### src/rtl/sample_readback_if.sv
// Readback block bus: the control strobes and status, the memory read port and
// the decoded-sample stream. The block connects through "master", the environment through "slave".
interface sample_readback_if #(
  parameter int SAMPLE_WIDTH        = 16,
  parameter int SAMPLE_PACKET_WIDTH = 32
);
  localparam int IW = SAMPLE_PACKET_WIDTH - SAMPLE_WIDTH;

  logic                           start;
  logic                           abort;
  logic [31:0]                    begin_num;
  logic [31:0]                    trig_num;
  logic [31:0]                    sample_count;

  logic                           rd_req;
  logic [31:0]                    rd_addr;
  logic                           rd_ack;
  logic                           rd_data_valid;
  logic [SAMPLE_PACKET_WIDTH-1:0] rd_data;

  logic                           out_valid;
  logic                           out_ready;
  logic [SAMPLE_WIDTH-1:0]        out_data;
  logic [IW-1:0]                  out_interval;
  logic [47:0]                    out_timestamp;
  logic                           out_is_trigger;
  logic                           out_last;

  logic                           busy;
  logic                           done;
  logic                           error;

  modport master (
    input  start, abort, begin_num, trig_num, sample_count,
           rd_ack, rd_data_valid, rd_data, out_ready,
    output rd_req, rd_addr, out_valid, out_data, out_interval, out_timestamp,
           out_is_trigger, out_last, busy, done, error
  );

  modport slave (
    output start, abort, begin_num, trig_num, sample_count,
           rd_ack, rd_data_valid, rd_data, out_ready,
    input  rd_req, rd_addr, out_valid, out_data, out_interval, out_timestamp,
           out_is_trigger, out_last, busy, done, error
  );
endinterface

### src/rtl/sample_readback.sv
// Reads a run of sample packets from memory, one read in flight at a time, and
// streams them out decoded with a running timestamp, trigger and last flags.
module sample_readback #(
  parameter int          SAMPLE_WIDTH        = 16,
  parameter int          SAMPLE_PACKET_WIDTH = 32,
  parameter int unsigned MAX_SAMPLE_NUMBER   = 33554431
) (
  input logic               clk,
  input logic               reset,
  sample_readback_if.master bus
);
  localparam logic [31:0] MAX_NUM = 32'(MAX_SAMPLE_NUMBER);

  typedef enum logic [2:0] {IDLE, REQ, WAIT, OUT, DONE} state_t;

  state_t                         state;
  state_t                         state_next;
  logic [31:0]                    cur;
  logic [31:0]                    remaining;
  logic [31:0]                    trig;
  logic [47:0]                    ts;
  logic                           first;
  logic [SAMPLE_PACKET_WIDTH-1:0] pkt;
  logic                           error_q;

  logic load;
  logic bad_start;
  logic capture;
  logic advance;

  always_comb begin
    // NOTE: every signal gets a default before the case so no path infers a latch.
    state_next = state;
    load       = 1'b0;
    bad_start  = 1'b0;
    capture    = 1'b0;
    advance    = 1'b0;
    case (state)
      IDLE: if (bus.start) begin
        if (bus.sample_count == 32'd0) begin
          state_next = DONE;
        end else if (bus.begin_num > MAX_NUM) begin
          bad_start = 1'b1;
        end else begin
          load       = 1'b1;
          state_next = REQ;
        end
      end
      REQ:  if (bus.rd_ack) state_next = WAIT;
      WAIT: if (bus.rd_data_valid) begin
        capture    = 1'b1;
        state_next = OUT;
      end
      OUT:  if (bus.out_ready) begin
        if (remaining == 32'd1) begin
          state_next = DONE;
        end else begin
          advance    = 1'b1;
          state_next = REQ;
        end
      end
      DONE:    state_next = IDLE;
      default: state_next = IDLE;
    endcase
    // Abort wins over everything, including any datapath update this cycle.
    if (bus.abort) begin
      state_next = IDLE;
      load       = 1'b0;
      bad_start  = 1'b0;
      capture    = 1'b0;
      advance    = 1'b0;
    end
  end

  always_ff @(posedge clk) begin
    // NOTE: non-blocking assignments so every flop samples pre-edge values.
    if (reset) state <= IDLE;
    else       state <= state_next;
  end

  always_ff @(posedge clk) begin
    if (reset) begin
      cur       <= '0;
      remaining <= '0;
      trig      <= '0;
      ts        <= '0;
      first     <= 1'b0;
      pkt       <= '0;
      error_q   <= 1'b0;
    end else begin
      error_q <= bad_start;
      if (load) begin
        cur       <= bus.begin_num;
        remaining <= bus.sample_count;
        trig      <= bus.trig_num;
        ts        <= '0;
        first     <= 1'b1;
      end
      if (capture) begin
        pkt   <= bus.rd_data;
        first <= 1'b0;
        // Timestamp advances by the new packet's own interval plus one.
        ts    <= first ? 48'd0
                       : ts + 48'(bus.rd_data[SAMPLE_PACKET_WIDTH-1:SAMPLE_WIDTH]) + 48'd1;
      end
      if (advance) begin
        remaining <= remaining - 32'd1;
        cur       <= (cur == MAX_NUM) ? 32'd0 : cur + 32'd1;
      end
    end
  end

  assign bus.rd_req         = (state == REQ);
  assign bus.rd_addr        = cur;
  assign bus.out_valid      = (state == OUT);
  assign bus.out_data       = pkt[SAMPLE_WIDTH-1:0];
  assign bus.out_interval   = pkt[SAMPLE_PACKET_WIDTH-1:SAMPLE_WIDTH];
  assign bus.out_timestamp  = ts;
  assign bus.out_is_trigger = (state == OUT) && (cur == trig);
  assign bus.out_last       = (state == OUT) && (remaining == 32'd1);
  assign bus.busy           = (state != IDLE);
  assign bus.done           = (state == DONE);
  assign bus.error          = error_q;
endmodule
### src/flat_wrapper.sv
// flat-port wrapper written by rule: the top's interface ports become plain ports
module sample_readback_flat 
#(
  parameter int          SAMPLE_WIDTH        = 16,
  parameter int          SAMPLE_PACKET_WIDTH = 32,
  parameter int unsigned MAX_SAMPLE_NUMBER   = 33554431
)
  (clk, reset, bus_start, bus_abort, bus_begin_num, bus_trig_num, bus_sample_count, bus_rd_ack, bus_rd_data_valid, bus_rd_data, bus_out_ready, bus_rd_req, bus_rd_addr, bus_out_valid, bus_out_data, bus_out_interval, bus_out_timestamp, bus_out_is_trigger, bus_out_last, bus_busy, bus_done, bus_error);
  sample_readback_if #(.SAMPLE_WIDTH(SAMPLE_WIDTH), .SAMPLE_PACKET_WIDTH(SAMPLE_PACKET_WIDTH)) bus_i ();
  input logic clk;
  input logic reset;
  input wire logic [$bits(bus_i.start)-1:0] bus_start;
  input wire logic [$bits(bus_i.abort)-1:0] bus_abort;
  input wire logic [$bits(bus_i.begin_num)-1:0] bus_begin_num;
  input wire logic [$bits(bus_i.trig_num)-1:0] bus_trig_num;
  input wire logic [$bits(bus_i.sample_count)-1:0] bus_sample_count;
  input wire logic [$bits(bus_i.rd_ack)-1:0] bus_rd_ack;
  input wire logic [$bits(bus_i.rd_data_valid)-1:0] bus_rd_data_valid;
  input wire logic [$bits(bus_i.rd_data)-1:0] bus_rd_data;
  input wire logic [$bits(bus_i.out_ready)-1:0] bus_out_ready;
  output wire logic [$bits(bus_i.rd_req)-1:0] bus_rd_req;
  output wire logic [$bits(bus_i.rd_addr)-1:0] bus_rd_addr;
  output wire logic [$bits(bus_i.out_valid)-1:0] bus_out_valid;
  output wire logic [$bits(bus_i.out_data)-1:0] bus_out_data;
  output wire logic [$bits(bus_i.out_interval)-1:0] bus_out_interval;
  output wire logic [$bits(bus_i.out_timestamp)-1:0] bus_out_timestamp;
  output wire logic [$bits(bus_i.out_is_trigger)-1:0] bus_out_is_trigger;
  output wire logic [$bits(bus_i.out_last)-1:0] bus_out_last;
  output wire logic [$bits(bus_i.busy)-1:0] bus_busy;
  output wire logic [$bits(bus_i.done)-1:0] bus_done;
  output wire logic [$bits(bus_i.error)-1:0] bus_error;
  assign bus_i.start = bus_start;
  assign bus_i.abort = bus_abort;
  assign bus_i.begin_num = bus_begin_num;
  assign bus_i.trig_num = bus_trig_num;
  assign bus_i.sample_count = bus_sample_count;
  assign bus_i.rd_ack = bus_rd_ack;
  assign bus_i.rd_data_valid = bus_rd_data_valid;
  assign bus_i.rd_data = bus_rd_data;
  assign bus_i.out_ready = bus_out_ready;
  assign bus_rd_req = bus_i.rd_req;
  assign bus_rd_addr = bus_i.rd_addr;
  assign bus_out_valid = bus_i.out_valid;
  assign bus_out_data = bus_i.out_data;
  assign bus_out_interval = bus_i.out_interval;
  assign bus_out_timestamp = bus_i.out_timestamp;
  assign bus_out_is_trigger = bus_i.out_is_trigger;
  assign bus_out_last = bus_i.out_last;
  assign bus_busy = bus_i.busy;
  assign bus_done = bus_i.done;
  assign bus_error = bus_i.error;
  sample_readback #(.SAMPLE_WIDTH(SAMPLE_WIDTH), .SAMPLE_PACKET_WIDTH(SAMPLE_PACKET_WIDTH), .MAX_SAMPLE_NUMBER(MAX_SAMPLE_NUMBER)) u_core (.clk(clk), .reset(reset), .bus(bus_i));
endmodule
### config.mk
export PLATFORM = asap7
export DESIGN_NAME = sample_readback_flat
export DESIGN_NICKNAME = d
export VERILOG_FILES = /design/src/rtl/sample_readback_if.sv /design/src/rtl/sample_readback.sv /design/src/flat_wrapper.sv
export SDC_FILE = /design/constraint.sdc
export NUM_CORES = 1
export LEC_CHECK = 0
export ABC_CLOCK_PERIOD_IN_PS = 260
export BUFFER_PORTS_ARGS = -buffer_cell BUFx4_ASAP7_75t_R
export CAP_MARGIN = 20
export CORE_ASPECT_RATIO = 1.25
export CORE_MARGIN = 1
export CORE_UTILIZATION = 51
export CORNER = BC
export DETAILED_ROUTE_END_ITERATION = 8
export PLACE_DENSITY = 0.79
export SLEW_MARGIN = 20
export SYNTH_ARGS = -nofsm -noshare
export SYNTH_HDL_FRONTEND = slang
export SYNTH_SLANG_ARGS = --single-unit
### constraint.sdc
# times in ps, capacitances in fF
create_clock -name clk -period 260 [get_ports clk]
set_input_delay 26 -clock clk [delete_from_list [all_inputs] [get_ports clk]]
set_output_delay 26 -clock clk [all_outputs]
set_load 2 [all_outputs]
Word level (Yosys, flattened, before mapping)
Index checks and enable logic that the tools add are counted.
Operators by class
  order comparisons: 1
  reductions and logical operators: 11
  multiplexer cells: 29
  add/subtract/negate cells: 4
  equal/unequal tests: 12
  bitwise gates (word level): 2
Operators by type and width (number)
  32-bit 2-to-1 mux: 5
  48-bit 2-to-1 mux: 3
  48-bit by 1-bit adder with 48-bit output, second input constant: 1
  48-bit by 16-bit adder with 48-bit output: 1
  32-bit by 1-bit adder with 32-bit output, second input constant: 1
  32-bit by 1-bit equality test with 1-bit output, second input constant: 1
  32-bit by 25-bit equality test with 1-bit output, second input constant: 1
  32-bit equality test: 1
  32-bit by 25-bit greater-than comparator with 1-bit output, second input constant: 1
  32-bit zero test: 1
  32-bit by 1-bit subtractor with 32-bit output, second input constant: 1
  3-bit 2-to-1 mux: 7
  1-bit 2-to-1 mux: 13
  3-bit one-hot mux with 4 select lines: 1
  2-bit != test, second input constant: 4
  3-bit by 2-bit equality test with 1-bit output, second input constant: 2
  5-bit AND reduction: 1
  5-bit OR reduction: 1
  2-bit nonzero test: 2
  2-bit OR reduction: 2
  3-bit by 1-bit equality test with 1-bit output, second input constant: 1
  3-bit equality test, second input constant: 1
  3-bit zero test: 1
  3-bit by 2-bit != test with 1-bit output, second input constant: 1
  3 further kinds: 5
Word-level totals
  register bits after elaboration: 181
  output and inout port bits: 119

Depth between registers and ports, before layout
Gate-level depths: netlist (run 1).
  depth in word-level cells: 8
  gate-level depth with buffers: 11

Worst setup path after synthesis (run 1)
No wires, ideal clock.
  path type: register -> register
  start: register u_core.cur[0], in the netlist u_core.bus.rd_addr[0]
  end: register u_core.cur[31], in the netlist u_core.bus.rd_addr[31]
  cell stages (with the launch flop): 9
  clock period less this slack: 298.2 ps
  arrival time: 284.4 ps
  path buffers: 0
  slack: -38.2 ps
  setup time: 13.9 ps
  data required time: 246.1 ps
  cells stage by stage: DFFHQNx1 OR3x1 OR4x2 OR5x1 OR4x1 OR3x1 OR2x2 OR3x1 AOI21x1
Between the ends
  word-level cells in the longest chain between the ends: 3
  elaborated cells between the ends (all ways): 4
  those cells by class: add/sub: 1; eq/ne: 1; mux: 2
RTL lines
  start: declaration: line sample_readback.sv:18  | logic [31:0] cur;
  start signal: assignment: line sample_readback.sv:93  | cur <= bus.begin_num;
  start signal: assignment: line sample_readback.sv:108  | cur <= (cur == MAX_NUM) ? 32'd0 : cur + 32'd1;
  32-bit by 1-bit adder with 32-bit output / 32-bit by 25-bit equality test with 1-bit output (equally long branches): line sample_readback.sv:108
  32-bit 2-to-1 mux (*): line sample_readback.sv:108
  32-bit 2-to-1 mux (*): line sample_readback.sv:106  | if (advance) begin
Mark *: on every way between the ends. The rest lies on a longest branch, timed or not.
A chain may end at the register's enable or synchronous reset.

Worst setup path in the final report (run 1)
  start: register u_core.cur[11], in the netlist u_core.bus.rd_addr[11]
  end: output bus_out_is_trigger
Between the ends
  word-level cells in the longest chain between the ends: 2
RTL lines
  32-bit equality test: line sample_readback.sv:119  | assign bus.out_is_trigger = (state == OUT) && (cur == trig);
  1-bit logical AND: line sample_readback.sv:119
  end: declaration: line flat_wrapper.sv:27  | output wire logic [$bits(bus_i.out_is_trigger)-1:0] bus_out_is_trigger;
Every way passes these cells.

==> results of run 1 <==
==> cells in the mapped netlist <==
master | n | area [um2]
OR3x1 | 66 | 5.77
OA222x2 | 1 | 0.175
MAJx2 | 7 | 0.919
OA211x2 | 103 | 12.0
OR5x1 | 16 | 1.87
AO221x1 | 20 | 2.92
OA21x2 | 80 | 8.16
OA31x2 | 3 | 0.656
AO22x1 | 14 | 1.84
INVx1 | 184 | 8.05
DFFHQNx1 | 181 | 52.8
AND4x1 | 18 | 1.84
BUFx2 | 66 | 4.81
AO211x2 | 1 | 0.233
AND2x2 | 59 | 5.16
AO32x1 | 27 | 3.15
OR4x1 | 50 | 5.10
NAND3x1 | 1 | 0.160
NAND2x1 | 57 | 4.99
XNOR2x2 | 33 | 5.29
NOR2x1 | 46 | 4.02
AND5x1 | 12 | 1.40
AOI22x1 | 1 | 0.146
FAx1 | 1 | 0.204
OAI21x1 | 18 | 2.10
OR4x2 | 1 | 0.117
NAND2x2 | 1 | 0.146
AO21x1 | 63 | 5.51
AND3x1 | 56 | 4.90
AOI211x1 | 4 | 0.700
XOR2x2 | 28 | 4.49
OR2x2 | 51 | 4.46
OAI22x1 | 3 | 0.437
AOI21x1 | 37 | 4.32
NOR3x1 | 4 | 0.642
BUFx3 | 3 | 0.262
==> registers in the layout, summed over array words and instances (netlist names) <==
register	count
u_core.remaining	32
u_core.pkt	32
u_core.state	3
u_core.trig	32
u_core.bus.error	1
u_core.bus.rd_addr	32
u_core.bus.out_timestamp	48
u_core.first	1
==> what timing repair did <==
action | in CTS | in global routing
setup buffers | 12 | 10
endpoints found under the setup margin | 8 | 19
gates resized for setup | 11 | 6
pin swaps | 15 | 17
endpoints found under the hold margin | 73 | 14
hold buffers | 107 | 14
==> per-layer routing <==
metal / GRT usage, % / share of wire, %
M7: 0 / 0
M6: 0.242 / 0.18
M5: 3.71 / 3.6
M4: 3.88 / 11
M3: 30.1 / 52
M2: 28.7 / 33
==> per-stage QoR <==
step / TNS (ps) / instances
floorplan: -74.0 / 1316
global placement: -115 / 1817
detailed placement: -152 / 1817
CTS: -53.0 / 1967
global route: -78.6 / 1989
finish: -54.4 / 1989
==> path summary, 6_finish.rpt <==
kind	startpoint	to	slack, ps	cells after the start
setup reg to reg	u_core.bus.rd_addr[11]$_SDFFE_PP0P_	u_core.bus.rd_addr[31]$_SDFFE_PP0P_	-10	9
hold / removal	bus_rd_data[5]	u_core.pkt[5]$_SDFFE_PP0P_	3	3
setup / recovery	u_core.bus.rd_addr[11]$_SDFFE_PP0P_	bus_out_is_trigger	-42	9
hold reg to reg	u_core.remaining[27]$_SDFFE_PP0P_	u_core.remaining[27]$_SDFFE_PP0P_	50	2
==> cell type report <==
type	instances	area (um2)	area share, %
multi-input combinational	882	94.8	43.5
timing repair buffer	567	52.6	24.1
inverter	184	8.11	3.72
sequential	181	52.8	24.2
clock inverter	12	1.98	0.909
clock buffer	19	3.72	1.70
tap	144	4.20	1.92
==> critical path: cells and delay by family (launching register included) <==
| family | cells | cell delay [ps] |
|---|---|---|
| AOI/OAI and AO/OA | 2 | 39 |
| DFF | 1 | 40 |
| and+or+nand+nor | 3 | 86 |
| buffers and inverters | 4 | 45 |
==> logic make-up after synthesis <==
| kind of cell | count (synthesis) |
|---|---|
| xor+xnor | 61 |
| buf+inv | 253 |
| flops | 181 |
| fa+ha+maj | 8 |
| compound gates | 375 |
| simple gates | 438 |
==> power breakdown <==
| part | leakage (uW) | switching, uW | internal (uW) |
|---|---|---|---|
| Combinational | 0.135 | 99.4 | 156 |
| Clock | 0.00464 | 465 | 439 |
| Sequential | 0.0300 | 2.42 | 1050 |
==> results.cfg, run 1 <==
[timing]
slew_violations = 0
worstMarginPinSlew_ps = 74.2
setup_ws_ps = -41.6
setup_violations = 3
timing.final.crit_share_pct = 116
timing.clock.skew_ps = 4.46
finalHoldViolCount = 0
grt_setup_unrepaired = yes
max_freq_mhz = 3320
timing.slew.headroom_pct = 76.8
fin_hold_ws_ps = 3.02
final_period_minus_worst_setup_slack_ps = 302

[final_layout]
layout.cells.most_common_list = BUFx4, INVx1, DFFHQNx1, BUFx3, BUFx2
num-fill-cells = 1507
post-route-cell-area_um2 = 218
flow.area_growth_from_synthesis_pct = 36.6
final_core_util_pct = 71.2
final_layout_size_suffix_gt1_share_pct = 53.4
mostFrequentLayoutCell = BUFx4
antenna-diode-count = 0
design.final.nets = 1969

[detailed_routing]
route.detailed.vias_per_inst = 7.50
m3WireLength_mm = 2.39
wl_m4_um = 521
route.vias.total = 14900
remaining_routing_drc_violations = 0
wire_per_inst_um = 2.30
drtIter0Drc = 281
number_of_routed_nets_with_antenna_violations = 0
drt_pre_antenna_iters = 4
detail_route.wirelength_mm = 4.57
wirelength_m2_mm = 1.49

[run]
max-cap-violations = 0

[place]
post_dp_cell_area_um2 = 201
placement.setup.worst_slack_ps = -14.2
routabilityCongestion = 0.588
dpl.hpwl_mm = 3.45
port-buffer-count = 253

[synth]
total_of_flip_flops_plus_latches_after_synthesis = 181
area_fraction_in_and_or_nand_and_nor_cells_after_synthesis_pct = 25.4
ys_seq_area_share_pct = 33.0
yosys.area_share.xor_xnor_pct = 6.12
syn_nets = 1452
syn_area_um2 = 160
synth_comb_area_leader = compound AO/OA/AOI/OAI gates
synth.distinct_cells = 36
synth_compound_gate_area_share_pct = 26.5
ys.warnings.count = 1
postSynthCellCount = 1316
synth_area_per_cell_um2 = 0.121
yosys.area_share.adder_pct = 0.703

[clock_tree]
clock_tree.htree_level_count = 4
ctsRootBufferMaster = BUFx4
worst_skew_pair.late_latency_ps = 65
numCtsBuffers = 17
sink_count = 181
tritoncts = built
clk_pin_slew_ps = 15
cts_buffer_depth = 2

[power_and_ir_drop]
ir_drop_v = 0.00571
report.power.total_uw = 2210
p_leak_uw = 0.169
power_density_mw_per_mm2 = 10100

[critical_path]
worst_path_most_repeated_cell = OR5x1
timing_worst_setup_path_type = flop to output port
worstSetupEndpointType = output port
critPathArrivalTime_ps = 276
setup.worst_path.start_class = flop
critical_path_required_ps = 234
critPathMaxFanout = 2
critical_path.slowest_cell = DFFHQNx1
timing.critical_path.slowest_cell_delay_ps = 40
worstPathCellList = BUFx3 > INVx2 > AO22x1 > AO221x1 > OR4x1 > OR5x1 > OR5x1 > INVx1 > BUFx4f

[floorplan]
ios = 254
initial_utilization_pct = 52.1
design.core.area_um2 = 307
floorplan.die.width_um = 17.8
num_rows = 72
die_y_um = 21.8
full_die_area_um2 = 388

[grt]
grt_start_max_net_pins = 63
number_of_global_route_vias_before_repair = 13800
tot_gr_track_use_pct = 13.8
grt_pass1_wl_mm = 6.98
global_route.overflow_total = 0

[run_status]
failed_checks = negative setup slack
result_of_the_run = finished, violations left

[worst_hold_path]
hold_class = input port to flop
No activity file was read; power rests on OpenSTA's default activity.
==> run 2, diff against run 1 <==
--- a/config.mk
+++ b/config.mk
@@ -10,10 +10,10 @@
 export CAP_MARGIN = 20
 export CORE_ASPECT_RATIO = 1.25
 export CORE_MARGIN = 1
-export CORE_UTILIZATION = 51
+export CORE_UTILIZATION = 30
 export CORNER = BC
 export DETAILED_ROUTE_END_ITERATION = 8
-export PLACE_DENSITY = 0.79
+export PLACE_DENSITY = 0.52
 export SLEW_MARGIN = 20
 export SYNTH_ARGS = -nofsm -noshare
 export SYNTH_HDL_FRONTEND = slang
==> run 2 against run 1 <==
The flow still finishes with violations (negative setup slack). Combinational power is 2% higher. Setup slack worse by 3.1 ps. Non-clock buffer count is 8 higher. Die area is 62% higher. Maximum frequency is 1.0% lower. Final cell count is 2.8% higher. Hold slack better by 0.82 ps. Critical path type unchanged. Largest power group is now clock.
==> results.cfg, run 2 (synthesis results as in run 1) <==
[final_layout]
design.final.nets = 1977
flow.area_growth_from_synthesis_pct = 40.6
antenna-diode-count = 0
final_layout_size_suffix_gt1_share_pct = 53.9
layout.cells.most_common_list = BUFx4, INVx1, DFFHQNx1, BUFx3, BUFx2
number_of_flip_flops_under_the_largest_register_name = 48
final_core_util_pct = 42.5
post-route-cell-area_um2 = 225
mostFrequentLayoutCell = BUFx4
num-fill-cells = 2727

[floorplan]
floorplan.die.width_um = 22.6
initial_utilization_pct = 30.3
design.core.area_um2 = 528
num_rows = 95
die_y_um = 27.8
ios = 254
full_die_area_um2 = 629

[detailed_routing]
wire_per_inst_um = 2.45
drt_pre_antenna_iters = 4
detail_route.wirelength_mm = 5.02
route.vias.total = 14600
drtIter0Drc = 298
route.detailed.vias_per_inst = 7.13
remaining_routing_drc_violations = 0
number_of_routed_nets_with_antenna_violations = 0

[power_and_ir_drop]
ir_drop_v = 0.00593
p_leak_uw = 0.173
power_density_mw_per_mm2 = 11700

[timing]
grt_setup_unrepaired = yes
worstMarginPinSlew_ps = 108
timing.clock.skew_ps = 7.63
final_period_minus_worst_setup_slack_ps = 305
fin_hold_ws_ps = 3.84
finalHoldViolCount = 0
max_freq_mhz = 3280
timing.slew.headroom_pct = 66.2
setup_ws_ps = -44.7
setup_violations = 3
slew_violations = 0
timing.final.crit_share_pct = 117

[critical_path]
worstSetupEndpointType = output port
r2r-start = u_core.bus.rd_addr[7]$_SDFFE_PP0P_
worst_reg2reg_endpoint = u_core.bus.rd_addr[31]$_SDFFE_PP0P_
critPathMaxFanout = 2
worst-r2r-cell-count = 8
setup.worst_path.end = bus_out_is_trigger
setup.worst_path.start_class = flop
critical_path_required_ps = 234
critPathArrivalTime_ps = 279
crit_start = u_core.bus.rd_addr[12]$_SDFFE_PP0P_
reg_to_reg_slack_setup_ps = -9
timing_worst_setup_path_type = flop to output port

[worst_hold_path]
timing.hold.worst.start = bus_begin_num[6]
hold_class = input port to flop

[clock_tree]
cts_buffer_depth = 2
tritoncts = built
worst_skew_pair.late_latency_ps = 67
sink_count = 181
clk_pin_slew_ps = 18
ctsRootBufferMaster = BUFx8
numCtsBuffers = 17
clock_tree.htree_level_count = 4

[place]
port-buffer-count = 253
post_dp_cell_area_um2 = 203
dpl.hpwl_mm = 3.93
routabilityCongestion = 0.561

[grt]
tot_gr_track_use_pct = 9.65
number_of_global_route_vias_before_repair = 13900
grt_start_max_net_pins = 37
grt_pass1_wl_mm = 7.52
global_route.overflow_total = 0

[run]
max-cap-violations = 0

[run_status]
result_of_the_run = finished, violations left
failed_checks = negative setup slack
-- run 2: metrics by stage --
step | setup slack [ps] | std cells | TNS (ps) | power [uW]
after floorplan | -33.8 | 1316 | -74.0 | 1190
after global placement | -23.6 | 1862 | -160 | 1310
after detailed placement | -25.2 | 1862 | -185 | 1310
after CTS | -56.4 | 2034 | -69.0 | 2640
after global routing | -53.6 | 2044 | -81.0 | 2680
final | -44.7 | 2044 | -53.7 | 2620
-- run 2: report_power, final --
| group | internal, uW | switching (uW) |
|---|---|---|
| logic | 159 | 101 |
| clock network | 727 | 577 |
| registers | 1050 | 2.38 |
-- run 2: final cells by class --
| cell class | instances | area (um2) | area share [%] |
|---|---|---|---|
| clock inverter | 13 | 3.78 | 1.68 |
| timing repair buffer | 575 | 53.3 | 23.8 |
| tap | 190 | 5.54 | 2.47 |
| sequential | 181 | 52.9 | 23.5 |
| inverter | 184 | 8.11 | 3.61 |
| clock buffer | 19 | 5.98 | 2.66 |
| multi-input combinational | 882 | 94.9 | 42.3 |
-- run 2: worst min-delay path by stage --
stage                                         endpoint  depth (start not counted)  slack, ps
global route        u_core.bus.rd_addr[6]$_SDFFE_PP0P_                          4       0.04
floorplan                  u_core.bus.error$_SDFF_PP0_                          1         25
global placement     u_core.remaining[13]$_SDFFE_PP0P_                          1         43
finish              u_core.bus.rd_addr[6]$_SDFFE_PP0P_                          4          4
CTS                 u_core.bus.rd_addr[3]$_SDFFE_PP0P_                          4        0.3
detailed placement   u_core.remaining[13]$_SDFFE_PP0P_                          1         44
-- run 2: critical path: stages (launching register included) --
cell and delay [ps]:
DFFHQNx2 49, BUFx6f 17, XOR2x2 18, OR4x1 23, OR5x1 27, OR5x1 26, OR5x1 27, INVx1 10
BUFx4f 14
-- run 2: layer usage --
layer / vias up / global-route usage [%] / wire [um]
M1: 5711 / - / -
M2: 7956 / 20.4 / 1880
M3: 759 / 20.5 / 2550
M4: 157 / 3.06 / 402
M5: 0 / 2.83 / 194
M6: 0 / 0 / 0
M7: - / 0 / 0
-- run 2: timing repair --
item / CTS / global route
endpoints found under the hold margin: 94 / 1
setup endpoints to repair: 17 / 21
setup buffers: 13 / 9
resized for setup: 10 / 15
hold buffers: 127 / 1
pin swaps: 14 / 21
==> run 3, diff against run 2 <==
==> constraint.sdc (replaced) <==
# times in ps, capacitances in fF
create_clock -name clk -period 260 [get_ports clk]
set_input_delay 0 -clock clk [delete_from_list [all_inputs] [get_ports clk]]
set_output_delay 0 -clock clk [all_outputs]
set_load 2 [all_outputs]
==> run 3 against run 2 <==
The run still ends with negative setup slack unresolved. Die area unchanged. Critical path depth up 1. Register-to-register slack better by 11 ps. Clock power down 5%. Clock skew up 0.057 ps. Maximum frequency up 11%. Largest cell class unchanged.
==> results.cfg, run 3 (synthesis results as in run 1) <==
[detailed_routing]
number_of_routed_nets_with_antenna_violations = 0
detail_route.wirelength_mm = 5.27
remaining_routing_drc_violations = 0
wl_m4_um = 445
drt_pre_antenna_iters = 6
drtIter0Drc = 345
wire_per_inst_um = 2.28
route.detailed.vias_per_inst = 6.82
route.vias.total = 15700
wirelength_m2_mm = 1.85
m3WireLength_mm = 2.78

[clock_tree]
clock_tree.htree_level_count = 4
cts_buffer_depth = 2
sink_count = 181
ctsRootBufferMaster = BUFx8
numCtsBuffers = 17
tritoncts = built
clk_pin_slew_ps = 13
worst_skew_pair.late_latency_ps = 65

[timing]
final_period_minus_worst_setup_slack_ps = 274
setup_ws_ps = -13.8
timing.slew.headroom_pct = 64.1
timing.final.crit_share_pct = 105
grt_setup_unrepaired = yes
worstMarginPinSlew_ps = 115
finalHoldViolCount = 0
setup_violations = 1
max_freq_mhz = 3650
slew_violations = 0
timing.clock.skew_ps = 7.69

[critical_path]
reg_to_reg_slack_setup_ps = 2
timing_worst_setup_path_type = flop to output port
critical_path.slowest_cell = DFFHQNx2
worst_reg2reg_endpoint = u_core.bus.rd_addr[31]$_SDFFE_PP0P_
r2r-start = u_core.bus.rd_addr[3]$_SDFFE_PP0P_
timing.critical_path.slowest_cell_delay_ps = 44
worst-r2r-cell-count = 8
critical_path_required_ps = 260
worstSetupEndpointType = output port
setup.worst_path.start_class = flop
worst_path_most_repeated_cell = OR5x1
critPathMaxFanout = 2
critPathArrivalTime_ps = 274
worstPathCellList = BUFx6f > INVx4 > AO22x1 > AO221x1 > OR4x1 > OR5x1 > OR5x1 > INVx1 > BUFx4f

[worst_hold_path]
timing.hold.worst.start = bus_begin_num[7]
hold-path-cell-count = 7
min_to = u_core.bus.rd_addr[7]$_SDFFE_PP0P_
hold_class = input port to flop

[floorplan]
floorplan.die.width_um = 22.6
die_y_um = 27.8
design.core.area_um2 = 528
full_die_area_um2 = 629
num_rows = 95
ios = 254
initial_utilization_pct = 30.3

[final_layout]
flow.area_growth_from_synthesis_pct = 52.2
number_of_flip_flops_under_the_largest_register_name = 48
final_layout_size_suffix_gt1_share_pct = 59.6
final_core_util_pct = 46.1
register_area_um2 = 52.8
area_taken_by_multi_input_logic_gates_um2 = 95.1
antenna-diode-count = 0
layout.cells.most_common_list = BUFx2, BUFx4, INVx1, DFFHQNx1, BUFx3
design.final.nets = 2238
num-fill-cells = 2647
mostFrequentLayoutCell = BUFx2

[grt]
grt_most_used_layer = M3
global_route.overflow_total = 0
grt_pass1_wl_mm = 7.87
grt_use_m4_pct = 3.39
grt_start_max_net_pins = 64
groute.layer.m3.usage_pct = 22.3
tot_gr_track_use_pct = 10.0
number_of_global_route_vias_before_repair = 15000
m2_usage_pct = 19.9

[place]
placement.setup.worst_slack_ps = -2.22
routabilityCongestion = 0.565
port-buffer-count = 253
dpl.hpwl_mm = 3.90

[run]
max-cap-violations = 0

[run_status]
failed_checks = negative setup slack
result_of_the_run = finished, violations left

[power_and_ir_drop]
p_leak_uw = 0.186
ir_drop_v = 0.00572
power_density_mw_per_mm2 = 10800
-- run 3: cell count changes in the layout (fill, tap and decap cells not counted), moves of 2 or more --
| cell | change |
|---|---|
| DFFHQNx1 | +3 |
| DFFHQNx2 | -3 |
| BUFx12f | +3 |
| BUFx2 | +296 |
| BUFx6f | -7 |
| BUFx4f | +2 |
| BUFx3 | -32 |
-- run 3: worst max-delay path by stage --
stage	end	depth (start not counted)	slack, ps	startpoint
5_1_grt	bus_out_is_trigger	9	-24	u_core.bus.rd_addr[11]$_SDFFE_PP0P_
4_1_cts	bus_out_is_trigger	9	-22	u_core.bus.rd_addr[0]$_SDFFE_PP0P_
6_report	bus_out_is_trigger	9	-14	u_core.bus.rd_addr[0]$_SDFFE_PP0P_
3_5_place_dp	u_core.bus.rd_addr[26]$_SDFFE_PP0P_	9	-2	u_core.remaining[20]$_SDFFE_PP0P_
3_3_place_gp	u_core.bus.rd_addr[26]$_SDFFE_PP0P_	9	-1	u_core.remaining[20]$_SDFFE_PP0P_
2_1_floorplan	u_core.bus.rd_addr[31]$_SDFFE_PP0P_	8	-34	u_core.bus.rd_addr[3]$_SDFFE_PP0P_
-- run 3: critical path: cells and delay by family, from the launching register on --
family	cells	cell delay, ps
compound gates	2	40
simple gates	3	82
flops	1	44
buf+inv	4	44
-- run 3: timing repair --
item                       4_1_cts  5_1_grt
setup endpoints to repair       17       31
setup buffers                   11        7
hold buffers                   376       48
hold endpoints to repair       144       33
pin swaps                        7       18
gates resized for setup         18       11
-- run 3: where the power goes --
group	switching [uW]	total [uW]	internal [uW]
logic	119	329	210
clock network	580	1240	662
registers	2.32	1060	1050
-- run 3: per-layer routing --
layer | part of all wire (%) | vias up
M1 | - | 6233
M2 | 35 | 8461
M3 | 53 | 865
M4 | 8.5 | 163
M5 | 3.8 | 0
M6 | 0 | 0
M7 | 0 | -
-- run 3: metrics by stage --
stage	cells	setup TNS [ps]	area [um2]	hold slack, ps	power [uW]
after floorplan	1316	-74.0	161	-0.538	1190
after global placement	1832	-1.00	200	18.4	1300
after detailed placement	1832	-2.22	200	18.8	1300
after CTS	2250	-30.9	238	-24.0	2630
after global routing	2305	-45.4	243	0.462	2690
final	2305	-13.8	243	4.30	2630
-- run 3: area by class of cell --
cell class	instances	share of cell area [%]
well taps	190	2.28
inverters	184	3.35
clock buffers	18	2.23
multi-input cells	882	39.1
clock inverters	14	1.67
repair buffers	836	29.6
flip-flops and latches	181	21.7
